===== src/rtl/adc_avg_pkg.sv =====
// Shared types and helpers for the adc_avg_decim boxcar averager.
// Holds the FSM state encoding, the default accumulator width and the
// sample-count clamp used when a measurement request is latched.
package adc_avg_pkg;

  typedef enum logic [1:0] {
    ST_IDLE   = 2'd0,
    ST_SETTLE = 2'd1,
    ST_ACCUM  = 2'd2,
    ST_DONE   = 2'd3
  } state_t;

  localparam int ADC_WIDTH_DEF    = 12;
  localparam int AVG_LOG2_MAX_DEF = 8;

  // Accumulator width: sample width plus headroom for 2^AVG_LOG2_MAX samples.
  function automatic int acc_width(input int adc_w, input int log2_max);
    return adc_w + log2_max;
  endfunction

  localparam int ACC_W = acc_width(ADC_WIDTH_DEF, AVG_LOG2_MAX_DEF);

  // Requested log2(sample count) limited to the largest supported value.
  function automatic logic [3:0] clamp_k(input logic [3:0] k, input int k_max);
    if (int'(k) > k_max) begin
      return 4'(k_max);
    end
    return k;
  endfunction

endpackage


===== src/rtl/adc_avg_decim_if.sv =====
// Control/data bundle between the measurement sequencer (master) and the
// adc_avg_decim averager (slave). Clock and reset are kept outside.
interface adc_avg_decim_if #(
  parameter int ADC_WIDTH    = 12,
  parameter int SETTLE_WIDTH = 16
);

  logic                           CLR;
  logic                           START;
  logic [3:0]                     AVG_LOG2;
  logic [SETTLE_WIDTH-1:0]        SETTLE_CYC;
  logic signed [ADC_WIDTH-1:0]    ADC_IN;
  logic signed [ADC_WIDTH-1:0]    AVG_OUT;
  logic                           AVG_VALID;
  logic                           BUSY;

  modport master (
    output CLR, START, AVG_LOG2, SETTLE_CYC, ADC_IN,
    input  AVG_OUT, AVG_VALID, BUSY
  );

  modport slave (
    input  CLR, START, AVG_LOG2, SETTLE_CYC, ADC_IN,
    output AVG_OUT, AVG_VALID, BUSY
  );

endinterface


===== src/rtl/adc_avg_round.sv =====
// Combinational scaling of the final accumulator sum down to one sample.
// Optional build macro: ADC_AVG_ROUND_EN selects round-half-up with positive
// saturation; without it the sum is truncated (arithmetic shift, toward -inf).
module adc_avg_round
  import adc_avg_pkg::*;
#(
  parameter int ADC_WIDTH = ADC_WIDTH_DEF,
  parameter int ACC_SW    = ACC_W
) (
  input  logic signed [ACC_SW-1:0]    acc,
  input  logic [3:0]                  k,
  output logic signed [ADC_WIDTH-1:0] avg
);

`ifdef ADC_AVG_ROUND_EN

  localparam logic signed [ACC_SW:0]      MAX_EXT = (ACC_SW+1)'((1 << (ADC_WIDTH-1)) - 1);
  localparam logic signed [ADC_WIDTH-1:0] MAX_OUT = {1'b0, {(ADC_WIDTH-1){1'b1}}};

  // Add half an LSB of the result (none for k=0), shift, clip the top end.
  function automatic logic signed [ADC_WIDTH-1:0] shift_round_sat(
    input logic signed [ACC_SW-1:0] a,
    input logic [3:0]               sh
  );
    logic [ACC_SW:0]        bias;
    logic signed [ACC_SW:0] biased;
    logic signed [ACC_SW:0] shifted;
    bias    = ((ACC_SW+1)'(1) << sh) >> 1;
    biased  = {a[ACC_SW-1], a} + $signed(bias);
    shifted = biased >>> sh;
    if (shifted > MAX_EXT) begin
      return MAX_OUT;
    end
    return $signed(shifted[ADC_WIDTH-1:0]);
  endfunction

  assign avg = shift_round_sat(acc, k);

`else

  // Plain arithmetic shift; the sum of 2^k samples always fits after scaling.
  function automatic logic signed [ADC_WIDTH-1:0] shift_trunc(
    input logic signed [ACC_SW-1:0] a,
    input logic [3:0]               sh
  );
    logic signed [ACC_SW-1:0] shifted;
    shifted = a >>> sh;
    return $signed(shifted[ADC_WIDTH-1:0]);
  endfunction

  assign avg = shift_trunc(acc, k);

`endif

endmodule


===== src/rtl/adc_avg_decim.sv =====
// Boxcar averager between the ADC mux and the float converter. A START pulse
// skips SETTLE_CYC cycles, sums 2^k samples and emits one averaged sample with
// a single-cycle AVG_VALID. Rounding mode is chosen by ADC_AVG_ROUND_EN
// inside adc_avg_round only.
module adc_avg_decim
  import adc_avg_pkg::*;
#(
  parameter int ADC_WIDTH    = 12,
  parameter int AVG_LOG2_MAX = 8,
  parameter int SETTLE_WIDTH = 16
) (
  input logic              ADC_CLK,
  input logic              RST_N,
  adc_avg_decim_if.slave   bus
);

  localparam int ACC_SW = acc_width(ADC_WIDTH, AVG_LOG2_MAX);
  localparam int CNT_W  = AVG_LOG2_MAX + 1;

  state_t                      state;
  logic [3:0]                  k_reg;
  logic [SETTLE_WIDTH-1:0]     settle_cnt;
  logic [CNT_W-1:0]            sample_cnt;
  logic [CNT_W-1:0]            sample_inc;
  logic [CNT_W-1:0]            n_samp;
  logic                        last_sample;
  logic signed [ACC_SW-1:0]    acc;
  logic signed [ACC_SW-1:0]    acc_sum;
  logic signed [ADC_WIDTH-1:0] avg_out;
  logic signed [ADC_WIDTH-1:0] avg_scaled;

  // The running sum including this cycle's sample feeds both the accumulator
  // and the scaler, so the result is ready on the edge that ends ACCUM.
  assign acc_sum     = acc + $signed({{AVG_LOG2_MAX{bus.ADC_IN[ADC_WIDTH-1]}}, bus.ADC_IN});
  assign sample_inc  = sample_cnt + CNT_W'(1);
  assign n_samp      = CNT_W'(1) << k_reg;
  assign last_sample = (sample_inc == n_samp);

  adc_avg_round #(
    .ADC_WIDTH (ADC_WIDTH),
    .ACC_SW    (ACC_SW)
  ) u_round (
    .acc (acc_sum),
    .k   (k_reg),
    .avg (avg_scaled)
  );

  // Measurement sequencer: settle, accumulate, publish; CLR aborts any run.
  always_ff @(posedge ADC_CLK or negedge RST_N) begin
    if (!RST_N) begin
      state      <= ST_IDLE;
      k_reg      <= '0;
      settle_cnt <= '0;
      sample_cnt <= '0;
      acc        <= '0;
      avg_out    <= '0;
    end else if (bus.CLR) begin
      state      <= ST_IDLE;
      k_reg      <= '0;
      settle_cnt <= '0;
      sample_cnt <= '0;
      acc        <= '0;
      avg_out    <= '0;
    end else begin
      case (state)
        ST_IDLE, ST_DONE: begin
          if (bus.START) begin
            k_reg      <= clamp_k(bus.AVG_LOG2, AVG_LOG2_MAX);
            settle_cnt <= bus.SETTLE_CYC;
            sample_cnt <= '0;
            acc        <= '0;
            state      <= (bus.SETTLE_CYC != '0) ? ST_SETTLE : ST_ACCUM;
          end else begin
            state      <= ST_IDLE;
          end
        end
        ST_SETTLE: begin
          if (settle_cnt <= SETTLE_WIDTH'(1)) begin
            settle_cnt <= '0;
            state      <= ST_ACCUM;
          end else begin
            settle_cnt <= settle_cnt - SETTLE_WIDTH'(1);
          end
        end
        ST_ACCUM: begin
          acc        <= acc_sum;
          sample_cnt <= sample_inc;
          if (last_sample) begin
            avg_out <= avg_scaled;
            state   <= ST_DONE;
          end
        end
        default: begin
          state <= ST_IDLE;
        end
      endcase
    end
  end

  assign bus.AVG_OUT   = avg_out;
  assign bus.AVG_VALID = (state == ST_DONE);
  assign bus.BUSY      = (state == ST_SETTLE) || (state == ST_ACCUM);

endmodule


===== src/flat_wrapper.sv =====
// flat-port wrapper written by rule: the top's interface ports become plain ports
module adc_avg_decim_flat import adc_avg_pkg::*;
#(
  parameter int ADC_WIDTH    = 12,
  parameter int AVG_LOG2_MAX = 8,
  parameter int SETTLE_WIDTH = 16
)
  (ADC_CLK, RST_N, bus_CLR, bus_START, bus_AVG_LOG2, bus_SETTLE_CYC, bus_ADC_IN, bus_AVG_OUT, bus_AVG_VALID, bus_BUSY);
  adc_avg_decim_if #(.ADC_WIDTH(ADC_WIDTH), .SETTLE_WIDTH(SETTLE_WIDTH)) bus_i ();
  input logic ADC_CLK;
  input logic RST_N;
  input wire logic [$bits(bus_i.CLR)-1:0] bus_CLR;
  input wire logic [$bits(bus_i.START)-1:0] bus_START;
  input wire logic [$bits(bus_i.AVG_LOG2)-1:0] bus_AVG_LOG2;
  input wire logic [$bits(bus_i.SETTLE_CYC)-1:0] bus_SETTLE_CYC;
  input wire logic [$bits(bus_i.ADC_IN)-1:0] bus_ADC_IN;
  output wire logic [$bits(bus_i.AVG_OUT)-1:0] bus_AVG_OUT;
  output wire logic [$bits(bus_i.AVG_VALID)-1:0] bus_AVG_VALID;
  output wire logic [$bits(bus_i.BUSY)-1:0] bus_BUSY;
  assign bus_i.CLR = bus_CLR;
  assign bus_i.START = bus_START;
  assign bus_i.AVG_LOG2 = bus_AVG_LOG2;
  assign bus_i.SETTLE_CYC = bus_SETTLE_CYC;
  assign bus_i.ADC_IN = bus_ADC_IN;
  assign bus_AVG_OUT = bus_i.AVG_OUT;
  assign bus_AVG_VALID = bus_i.AVG_VALID;
  assign bus_BUSY = bus_i.BUSY;
  adc_avg_decim #(.ADC_WIDTH(ADC_WIDTH), .AVG_LOG2_MAX(AVG_LOG2_MAX), .SETTLE_WIDTH(SETTLE_WIDTH)) u_core (.ADC_CLK(ADC_CLK), .RST_N(RST_N), .bus(bus_i));
endmodule

===== config.mk =====
export PLATFORM = ihp-sg13g2
export DESIGN_NAME = adc_avg_decim_flat
export DESIGN_NICKNAME = d
export VERILOG_FILES = /design/src/rtl/adc_avg_pkg.sv /design/src/rtl/adc_avg_decim_if.sv /design/src/rtl/adc_avg_round.sv /design/src/rtl/adc_avg_decim.sv /design/src/flat_wrapper.sv
export SDC_FILE = /design/constraint.sdc
export NUM_CORES = 1
export LEC_CHECK = 0
export BUFFER_PORTS_ARGS = -buffer_cell sg13g2_buf_2
export CORE_MARGIN = 35
export CORE_UTILIZATION = 45
export DETAILED_ROUTE_END_ITERATION = 6
export GPL_TIMING_DRIVEN = 0
export PLACE_DENSITY = 0.75
export RECOVER_POWER = 25
export SYNTH_ARGS = -nofsm -noshare
export SYNTH_HDL_FRONTEND = slang
export SYNTH_HIERARCHICAL = 1
export SYNTH_SLANG_ARGS = --single-unit
export TNS_END_PERCENT = 1

===== constraint.sdc =====
create_clock -name ADC_CLK -period 3.5 [get_ports ADC_CLK]
set_input_delay 0.35 -clock ADC_CLK [delete_from_list [all_inputs] [get_ports ADC_CLK]]
set_output_delay 0.35 -clock ADC_CLK [all_outputs]
set_load 0.02 [all_outputs]

=== Word-level counts from Yosys, hierarchy flattened ===
Cells that the tools add are included.

* Register bits: 63
* Bits in latches: 0
* Memory bits (writable): 0
* ROM bits: 0
* Input bits: 36
* Output and inout bits: 14
* Logic and storage cells: 63
* Memories: 0

* $add $sub $neg: 3
* $mul: 0
* Div/mod/pow operators: 0
* Order comparisons: 2
* Eq/ne operators: 7
* Shift operators: 2
* Mux-type cells: 28
* Bitwise logic cells: 0
* Reductions and logical operators: 15

{| class="wikitable"
|+ Operators with widths
! kind !! number
|-
| $mux W16 || 3
|-
| $mux W20 || 2
|-
| $pmux W20 S2 || 1
|-
| $mux W12 || 3
|-
| $pmux W16 S2 || 1
|-
| $add A20 B12 Y20 || 1
|-
| $mux W4 || 5
|-
| $sshr A20 B4 Y12 || 1
|-
| $mux W9 || 2
|-
| $pmux W9 S2 || 1
|-
| $le A16 B1 Y1 const B || 1
|-
| $reduce_bool A16 Y1 || 1
|-
| $sub A16 B1 Y16 const B || 1
|-
| $mux W2 || 5
|-
| $reduce_and A2 Y1 || 5
|-
| $add A9 B1 Y9 const B || 1
|-
| $eq A9 B9 Y1 || 1
|-
| $shl A1 B4 Y9 const A || 1
|-
| $reduce_bool A2 Y1 || 4
|-
| $ne A3 B2 Y1 const B || 2
|-
| $pmux W2 S3 || 1
|-
| $reduce_bool A3 Y1 || 2
|-
| $eq A2 B2 Y1 const B || 2
|-
| $gt A4 B4 Y1 const B || 1
|-
| 6 further kinds || 9
|}

=== Logic depth before layout (Yosys ltp) ===
Gate-level depths: netlist of the first run.

* Depth in word-level cells: 9
* Gate-level depth with buffers: 17
* Mapped depth without buffers: 14

=== By module ===
The synthesis of the first run kept the hierarchy.

{| class="wikitable"
|+ By module, submodules not included
! module !! times used !! cells each !! area each (sq um) !! sequential area each (sq um)
|-
| adc_avg_decim || 1 || 606 || 8323.5 || 3086.3
|-
| adc_avg_round || 1 || 110 || 1901.3 || 0.0
|}

=== Least setup slack after synthesis of the first run ===
No wires, ideal clock.

* Path type: input to register
* Start: input port bus_ADC_IN[4]
* End: register u_core.avg_out[9] (netlist: u_core/bus.AVG_OUT[9])
* Arrival: 2127 ps
* Setup slack: 1246 ps
* Cell stages on the path: 17
* Buffers on the path: 3
* Cells stage by stage: buf_2 a21o_1 a21oi_1 a221oi_1 o21ai_1 buf_2 a21o_1 buf_2 nor2_1 mux2_1 xnor2_1 mux2_1 mux2_1 inv_1 a221oi_1 nand2_2 o21ai_1

* Cells in the longest elaborated chain, start to end: 5

{| class="wikitable"
|+ Ends and longest elaborated chain
! what !! line !! text
|-
| start, declared || flat_wrapper.sv:16 || <nowiki>input wire logic [$bits(bus_i.ADC_IN)-1:0] bus_ADC_IN;</nowiki>
|-
| $add A20 B12 Y20 || adc_avg_decim.sv:34 || <nowiki>assign acc_sum = acc + $signed({{AVG_LOG2_MAX{bus.ADC_IN[ADC_WIDTH-1]}}, bus.ADC_IN});</nowiki>
|-
| net u_core.acc_sum[12] || adc_avg_decim.sv:28 || <nowiki>logic signed [ACC_SW-1:0] acc_sum;</nowiki>
|-
| $sshr A20 B4 Y12 || adc_avg_round.sv:47 || <nowiki>shifted = a >>> sh;</nowiki>
|-
| net u_core.avg_scaled[9] || adc_avg_decim.sv:30 || <nowiki>logic signed [ADC_WIDTH-1:0] avg_scaled;</nowiki>
|-
| $mux W12 || adc_avg_decim.sv:88 || <nowiki>if (last_sample) begin</nowiki>
|-
| $mux W12 || adc_avg_decim.sv:65 || <nowiki>case (state)</nowiki>
|-
| $mux W12 || adc_avg_decim.sv:57 || <nowiki>end else if (bus.CLR) begin</nowiki>
|-
| end signal, assigned || adc_avg_decim.sv:89 || <nowiki>avg_out <= avg_scaled;</nowiki>
|-
| end, declared || adc_avg_decim.sv:29 || <nowiki>logic signed [ADC_WIDTH-1:0] avg_out;</nowiki>
|}

The timed path passes the listed nets, and every way through them passes these cells. The select of a mux whose other input is x is not followed.
A chain may end at the register's enable or synchronous reset.

=== Worst setup path after layout of the first run ===
* Start: register u_core.acc[4]
* End: register u_core.avg_out[2] (netlist: u_core/bus.AVG_OUT[2])

* Cells in the longest elaborated chain, start to end: 5

{| class="wikitable"
|+ Ends and longest elaborated chain
! what !! line !! text
|-
| start, declared || adc_avg_decim.sv:27 || <nowiki>logic signed [ACC_SW-1:0] acc;</nowiki>
|-
| start signal, assigned || adc_avg_decim.sv:86 || <nowiki>acc <= acc_sum;</nowiki>
|-
| $add A20 B12 Y20 || adc_avg_decim.sv:34 ||
|-
| net u_core.acc_sum[15] || adc_avg_decim.sv:28 ||
|-
| $sshr A20 B4 Y12 || adc_avg_round.sv:47 ||
|-
| net u_core.avg_scaled[2] || adc_avg_decim.sv:30 ||
|-
| $mux W12 || adc_avg_decim.sv:88 ||
|-
| $mux W12 || adc_avg_decim.sv:65 ||
|-
| $mux W12 || adc_avg_decim.sv:57 ||
|}

The timed path passes the listed nets, and every way through them passes these cells. The select of a mux whose other input is x is not followed.

==> impl_metrics.csv, run 1 <==
group,metric,value,unit
global_routing,grt_max_degree,17,
critical_path,rr_startpoint,"u_core/acc[4]$_DFFE_PN0P_",
timing,slew_viol_final,0,
timing,hold_viol,0,
route,wl_per_cell,26.3,um
route,antenna_left,0,
critical_path,crit_path_end_kind,"flop",
finish,finalNetCount,858,
cts,cts_setup_buffers,0,
timing,tightest_slew,0.394,ns
timing,fin_crit_sh,0.786,
placed_design,dp_hpwl,17.1,mm
timing,holdWs,0.238,ns
finish,antenna_cells,0,
cts,clk_path_buf_depth,2,
run,maxCapViolCount,0,
power_and_ir_drop,p_leak,0.717,uW
cts,cts_resized,0,
logic_synthesis,yosysSeqAreaShare,0.302,
timing,fin_tns_setup,0,ns
logic_synthesis,syn_nets,752,
critical_path,critPathMaxFanout,8,
timing,rsz0062_at_grt,"false",
route,wl_metal2,10.9,mm
global_routing,grt_usage,0.0594,
cts,htreeDepth,4,
power_and_ir_drop,power.switching,1000,uW
finish,area_growth_syn_to_layout,14.3,%
logic_synthesis,yosysWarnings,5,
floorplan,rows,39,
finish,largest_reg_flops,20,
logic_synthesis,synth_seq_cells,63,
critical_path,r2r_cells,18,
power_and_ir_drop,irDropWorstVdd,3870,uV
logic_synthesis,yosysTopAreaCell,"dfrbpq_1",
logic_synthesis,synthesis.area,0.0102,sq mm
logic_synthesis,netlist.area_leader.share,0.302,
placed_design,numPortBuffers,44,
global_routing,grt_pass1_wl,33.9,mm
floorplan,die_y,221,um
power_and_ir_drop,power.density,288,mW/mm^2
power_and_ir_drop,combPwrFrac,0.350,
power_and_ir_drop,p_seq_frac,0.367,
critical_path,critical_path_class,"flop to flop",
critical_path,rrSetupSlack,0.75,ns
cts,clkSlewWorstSetupHoldPaths,0.03,ns
power_and_ir_drop,intPower,2370,uW
timing,drv_fanout,1,
critical_path,crit_required,3.67,ns
route,metal3WireLength,10.3,mm
logic_synthesis,netlist_instances,716,
cts,cts_buffers,17,
worst_hold_path,hold_path_class,"input port to flop",
logic_synthesis,synth_flop_cell,"dfrbpq_1",
logic_synthesis,avgSynthCellArea,14.3,sq um
critical_path,reg2reg_to,"u_core/bus.AVG_OUT[2]$_DFFE_PN0P_",
critical_path,critPathLaunchType,"flop",
floorplan,die_x,221,um
power_and_ir_drop,switching_share,0.297,
timing,finClkSkew,0.00765,ns
floorplan,dieArea,0.0487,sq mm
worst_hold_path,worstHoldEndpoint,"u_core/settle_cnt[15]$_DFFE_PN0P_",
global_routing,grt_antenna_before_repair,0,
critical_path,worst_ep_arrival_time,2.92,ns
timing,relSlewSlack,0.843,
cts,numClockSinks,63,
cts,clk_latency,0.30,ns
finish,drive_gt1_frac,0.134,
route,drc,0,
worst_hold_path,min-delay-start,"bus_SETTLE_CYC[15]",
logic_synthesis,synth_cell_types,38,
route,drt_iter0_markers,381,
floorplan,start_util,0.462,
floorplan,pin_count,50,
timing,finalSetupViolCount,0,
timing,max_freq,364,MHz
worst_hold_path,holdPathStages,3,
cts,cts-root-buf,"buf_8",
route,drt_first_pass_iters,5,
power_and_ir_drop,clockPowerShare,0.282,
logic_synthesis,synth_area_leaders,"dfrbpq_1, o21ai_1, mux2_1, mux4_1, nor2_1",
floorplan,tap_cells,0,
global_routing,grt_pass1_vias,5407,
floorplan,design.core.area,0.0221,sq mm
run_status,status,"complete, but fails checks",
cts,holdBufCountCts,0,
placed_design,gp_congestion,0.522,
finish,top_register,"u_core/acc",
critical_path,startpoint,"u_core/acc[4]$_DFFE_PN0P_",
route,wirelength,21.6,mm
route,wl_metal4,437,um
route,via_per_inst,6.61,
route,via_count,5430,
route,top_layer,"Metal4",
global_routing,gr-total-overflow,0,
cts,cts_tree,"built",
timing,post-route-min-period,2.75,ns
run_status,violations,"max-fanout violations",
## worst max-delay path by stage
| stage | end | slack, ns | depth (start not counted) |
|---|---|---|---|
| floorplan | u_core/bus.AVG_OUT[9]$_DFFE_PN0P_ | 1.25 | 17 |
| global placement | u_core/bus.AVG_OUT[2]$_DFFE_PN0P_ | 0.84 | 17 |
| detailed placement | u_core/bus.AVG_OUT[2]$_DFFE_PN0P_ | 0.65 | 18 |
| CTS | u_core/bus.AVG_OUT[2]$_DFFE_PN0P_ | 0.80 | 18 |
| global route | u_core/bus.AVG_OUT[2]$_DFFE_PN0P_ | 0.56 | 18 |
| finish | u_core/bus.AVG_OUT[2]$_DFFE_PN0P_ | 0.75 | 18 |
## through the flow
| step | total power (uW) | instances | utilization | cell area, sq um | worst slack (ns) |
|---|---|---|---|---|---|
| after floorplan | 2100 | 716 | - | 10200 | 1.25 |
| after global placement | 2350 | 760 | 0.480 | 10600 | 0.836 |
| after detailed placement | 2400 | 803 | 0.494 | 10900 | 0.650 |
| after CTS | 3360 | 821 | 0.528 | 11700 | 0.805 |
| after global routing | 3530 | 821 | 0.528 | 11700 | 0.556 |
| final | 3370 | 821 | 0.528 | 11700 | 0.750 |
## routing by layer
metal,up-vias,GRT usage
Metal5,-,0
Metal2,2533,0.141
Metal3,121,0.101
Metal4,0,0.000178
Metal1,2776,-
## worst max-delay path, stage by stage (launching register included)
cell and delay (ns):
dfrbpq_1 0.18, buf_2 0.11, a21o_1 0.12, a21oi_1 0.08, a221oi_1 0.15, o21ai_1 0.09, buf_2 0.12, a21oi_1 0.12
buf_2 0.12, buf_1 0.17, nand4_1 0.21, nand2_1 0.09, xor2_1 0.35, mux4_1 0.27, nor2b_1 0.10, a21oi_1 0.06
a21oi_1 0.15, nand2_1 0.08, o21ai_1 0.05
## power groups by stage
stage	Sequential, uW	Clock, uW	Combinational (uW)
finish	1240	950	1180
global route	1250	994	1290
CTS	1240	963	1160
detailed placement	1240	0	1160
global placement	1240	0	1110
floorplan	1240	0	860
## layout make-up
cell class                      instances  area, sq um
Timing Repair Buffer                   87          711
Multi-Input combinational cell        553         6130
Clock buffer                           17          749
Inverter                               40          220
Fill cell                            1301        10500
Buffer                                 60          789
Sequential cell                        63         3090
Clock inverter                          1         5.44
## placed cells by master (no fill, tap or decap), types with 7 or more instances in the layout
cell,n
inv_1,40
nand2_2,9
nor2b_1,17
buf_1,72
a221oi_1,7
xor2_1,12
a21oi_1,38
mux2_1,41
nand3_1,17
nand2b_1,19
or2_1,13
xnor2_1,24
nor2_1,65
buf_8,10
a22oi_1,30
buf_16,20
dfrbpq_1,63
a21o_1,17
buf_2,58
nor3_1,24
mux4_1,15
o21ai_1,84
nand2_1,56
nor4_1,13
and2_1,19
## Yosys cell counts, types with 9 or more instances
cell / number
nor2_1: 65
a21o_1: 17
mux4_1: 15
or2_1: 13
buf_8: 9
a22oi_1: 30
a21oi_1: 38
nor3_1: 24
nor2b_1: 17
dfrbpq_1: 63
xor2_1: 12
buf_1: 29
nand3_1: 17
mux2_1: 41
nand2_2: 9
and2_1: 19
o21ai_1: 84
nand2_1: 56
nor4_1: 13
xnor2_1: 24
inv_1: 39
nand2b_1: 19
buf_2: 14
## kinds of logic (layout without fill, tap and decap cells)
| family | Yosys count | count (layout) | synth area share |
|---|---|---|---|
| AO/OA/AOI/OAI | 179 | 179 | 0.175 |
| flip-flops | 63 | 63 | 0.302 |
| AND/OR/NAND/NOR | 282 | 282 | 0.244 |
| multiplexers | 56 | 56 | 0.129 |
| buffers and inverters | 100 | 205 | 0.0987 |
| XOR/XNOR | 36 | 36 | 0.0511 |
Power figures use the tool's default switching activity.
==> inputs of run 2 (changes only) <==
--- a/config.mk
+++ b/config.mk
@@ -5,12 +5,13 @@
 export SDC_FILE = /design/constraint.sdc
 export NUM_CORES = 1
 export LEC_CHECK = 0
+export ABC_AREA = 1
 export BUFFER_PORTS_ARGS = -buffer_cell sg13g2_buf_2
 export CORE_MARGIN = 35
 export CORE_UTILIZATION = 45
 export DETAILED_ROUTE_END_ITERATION = 6
 export GPL_TIMING_DRIVEN = 0
-export PLACE_DENSITY = 0.75
+export PLACE_DENSITY = 0.78
 export RECOVER_POWER = 25
 export SYNTH_ARGS = -nofsm -noshare
 export SYNTH_HDL_FRONTEND = slang
==> constraint.sdc (replaced) <==
create_clock -name ADC_CLK -period 2.4 [get_ports ADC_CLK]
set_input_delay 0.24 -clock ADC_CLK [delete_from_list [all_inputs] [get_ports ADC_CLK]]
set_output_delay 0.24 -clock ADC_CLK [all_outputs]
set_load 0.02 [all_outputs]
==> run 2 against run 1 <==
The run still ends with max-fanout violations unresolved. Via count is 11% lower. Clock skew is 0.0030 ns lower. Combinational power is 16% higher. Sequential power is 44% higher. Global-route usage is 0.55 points lower. Register-to-register slack worse by 0.57 ns. Count of clock-buffer cells in the layout stayed put. Power is 35% higher. Hold slack worse by 0.11 ns. Clock power is 45% higher. Core utilization is 2.6 points higher. Final cell count is 1.6% higher. Critical endpoint is now u_core/bus.AVG_OUT[9]$_DFFE_PN0P_.
==> impl_metrics.csv, run 2 <==
group,metric,value,unit
run_status,status,"complete, but fails checks",
run_status,violations,"max-fanout violations",
finish,final_common_cell,"nand2_1",
global_routing,grt-busiest-layer,"Metal2",
logic_synthesis,synthTopCellsByCount,"nand2_1, nand3_1, o21ai_1, inv_1, dfrbpq_1",
route,drt_first_pass_iters,4,
route,via_count,4846,
placed_design,dp_hpwl,14.3,mm
logic_synthesis,netlist.area_leader.share,0.344,
power_and_ir_drop,combPwrFrac,0.302,
timing,slew_viol_final,0,
global_routing,grt_max_degree,17,
cts,htreeDepth,4,
logic_synthesis,yosysTopAreaCell,"dfrbpq_1",
route,via_per_inst,5.81,
global_routing,grt.metal3_usage,0.0913,
timing,fin_tns_setup,0,ns
floorplan,dieArea,0.0446,sq mm
finish,fin_area,0.0106,sq mm
cts,cts-root-buf,"buf_8",
timing,hold_viol,0,
floorplan,design.core.area,0.0192,sq mm
logic_synthesis,yosysMostFrequentCell,"nand2_1",
finish,antenna_cells,0,
route,wl_per_cell,21.6,um
logic_synthesis,syn_nets,751,
critical_path,worst_ep_arrival_time,2.38,ns
cts,cts_tree,"built",
logic_synthesis,yosysWarnings,5,
finish,finalNetCount,871,
timing,tightest_slew,0.262,ns
cts,cts_buffers,17,
timing,finClkSkew,0.00465,ns
power_and_ir_drop,intPower,3210,uW
global_routing,gr-usage-metal4,0,
cts,numClockSinks,63,
run,maxCapViolCount,0,
power_and_ir_drop,power.density,426,mW/mm^2
route,drc,0,
critical_path,critPathLaunchType,"flop",
logic_synthesis,yosysSeqAreaShare,0.344,
global_routing,grt_antenna_before_repair,0,
floorplan,die_y,211,um
finish,largest_reg_flops,20,
critical_path,crit_required,2.56,ns
critical_path,crit_buf_inv,1,
logic_synthesis,netlist_instances,715,
route,drt_iter0_markers,257,
cts,clk_latency,0.29,ns
critical_path,slowest_delay,0.19,ns
logic_synthesis,avgSynthCellArea,12.5,sq um
worst_hold_path,holdPathStages,3,
route,antenna_left,0,
critical_path,crit_top_cell,"nand2_2",
placed_design,pre_cts_slack,-0.0317,ns
global_routing,gr-total-overflow,0,
critical_path,rr_startpoint,"u_core/acc[1]$_DFFE_PN0P_",
worst_hold_path,worstHoldEndpoint,"u_core/k_reg[2]$_DFFE_PN0P_",
global_routing,use_metal2,0.128,
power_and_ir_drop,irDropWorstVdd,7480,uV
timing,max_freq,451,MHz
critical_path,r2r_cells,28,
floorplan,rows,36,
timing,rsz0062_at_grt,"true",
floorplan,tap_cells,0,
logic_synthesis,synth_area_leaders,"dfrbpq_1, nand2_1, nand3_1, o21ai_1, inv_1",
logic_synthesis,synth_seq_cells,63,
worst_hold_path,min-delay-start,"bus_AVG_LOG2[2]",
placed_design,gp_congestion,0.518,
critical_path,crit_path_end_kind,"flop",
finish,area_growth_syn_to_layout,18.6,%
power_and_ir_drop,power.switching,1320,uW
timing,post-route-min-period,2.22,ns
finish,final_cell_mix,"nand2_1, nand3_1, o21ai_1",
critical_path,cp_slowest_cell,"dfrbpq_2",
logic_synthesis,synth_flop_cell,"dfrbpq_1",
placed_design,placed_cell_area,0.00969,sq mm
power_and_ir_drop,p_seq_frac,0.394,
floorplan,pin_count,50,
critical_path,critPathMaxFanout,3,
floorplan,die_x,211,um
finish,top_register,"u_core/acc",
critical_path,reg2reg_to,"u_core/bus.AVG_OUT[9]$_DFFE_PN0P_",
critical_path,critical_path_class,"flop to flop",
floorplan,start_util,0.467,
logic_synthesis,synth_cell_types,30,
critical_path,rrSetupSlack,0.18,ns
global_routing,grt_usage,0.0540,
cts,clk_path_buf_depth,2,
cts,clkSlewWorstSetupHoldPaths,0.03,ns
power_and_ir_drop,p_leak,0.603,uW
global_routing,grt_pass1_vias,4869,
timing,drv_fanout,1,
critical_path,critPathTopFamily,"simple AND/OR/NAND/NOR gates",
global_routing,grt_pass1_wl,28.9,mm
logic_synthesis,synthesis.area,0.00897,sq mm
power_and_ir_drop,switching_share,0.292,
timing,relSlewSlack,0.896,
finish,drive_gt1_frac,0.199,
route,wirelength,18.0,mm
timing,holdWs,0.125,ns
timing,fin_crit_sh,0.923,
power_and_ir_drop,clockPowerShare,0.304,
placed_design,numPortBuffers,48,
timing,finalSetupViolCount,0,
worst_hold_path,hold_path_class,"input port to flop",
timing,setup_slack,0.184,ns
## run 2: cell types whose count changed in the layout (fill, tap and decap cells not counted), moves of 15 or more
cell | previous run | this run
nand2_1 | 56 | 158
nor2_1 | 65 | 33
mux2_1 | 41 | 0
mux4_1 | 15 | 0
nand3_1 | 17 | 79
inv_1 | 40 | 72
a22oi_1 | 30 | 13
nand2_2 | 9 | 50
and2_1 | 19 | 2
a21oi_1 | 38 | 11
## run 2: worst max-delay path by stage
stage	startpoint	to	slack (ns)	depth (start not counted)
after global routing	u_core/acc[0]$_DFFE_PN0P_	u_core/bus.AVG_OUT[9]$_DFFE_PN0P_	-0.07	28
after detailed placement	bus_ADC_IN[0]	u_core/bus.AVG_OUT[10]$_DFFE_PN0P_	-0.03	31
final	u_core/acc[1]$_DFFE_PN0P_	u_core/bus.AVG_OUT[9]$_DFFE_PN0P_	0.18	28
after CTS	u_core/acc[0]$_DFFE_PN0P_	u_core/bus.AVG_OUT[10]$_DFFE_PN0P_	0.04	30
after floorplan	bus_ADC_IN[0]	u_core/bus.AVG_OUT[10]$_DFFE_PN0P_	0.33	30
after global placement	bus_ADC_IN[0]	u_core/bus.AVG_OUT[10]$_DFFE_PN0P_	0.05	31
## run 2: power by group through the flow
stage          clock (uW)  sequential [uW]  combinational [uW]
2_1_floorplan           0             1790                 948
3_5_place_dp            0             1800                1300
5_1_grt              1440             1800                1530
4_1_cts              1390             1790                1310
3_3_place_gp            0             1800                1230
6_report             1380             1790                1370
## run 2: logic make-up (layout without fill, tap and decap cells)
group | count (synthesis) | in the layout | share of synthesized area
xor+xnor | 48 | 48 | 0.0777
buf+inv | 107 | 226 | 0.0975
simple gates | 393 | 393 | 0.371
flops | 63 | 63 | 0.344
compound gates | 104 | 104 | 0.109
## run 2: worst register-to-register path: cells and delay by family, from the launching register on
kind	cells	stage delay [ns]
and+or+nand+nor	25	1.63
AOI/OAI and AO/OA	2	0.21
DFF	1	0.19
buffers and inverters	1	0.04
## run 2: through the flow
step	utilization	power [uW]	std cells
floorplan	-	2730	715
global placement	0.490	3030	763
detailed placement	0.505	3090	803
CTS	0.544	4490	821
global route	0.554	4770	834
finish	0.554	4540	834
## run 2: cell type report
cell class | instances | area [sq um]
Clock buffer | 17 | 749
Fill cell | 1096 | 8570
Timing Repair Buffer | 101 | 836
Sequential cell | 63 | 3090
Inverter | 82 | 481
Multi-Input combinational cell | 545 | 5080
Buffer | 25 | 396
Clock inverter | 1 | 5.44
## run 2: repair_timing
action	CTS	global route
setup endpoints to repair	0	12
setup buffers	0	13
gates resized for setup	0	25
hold buffers	0	0
## run 2: layer usage
metal | wire length (um) | vias to the layer above | share of wire
Metal5 | 23 | - | 0.0013
Metal4 | 383 | 4 | 0.021
Metal3 | 8330 | 107 | 0.46
Metal2 | 9290 | 2137 | 0.52
Metal1 | - | 2598 | -
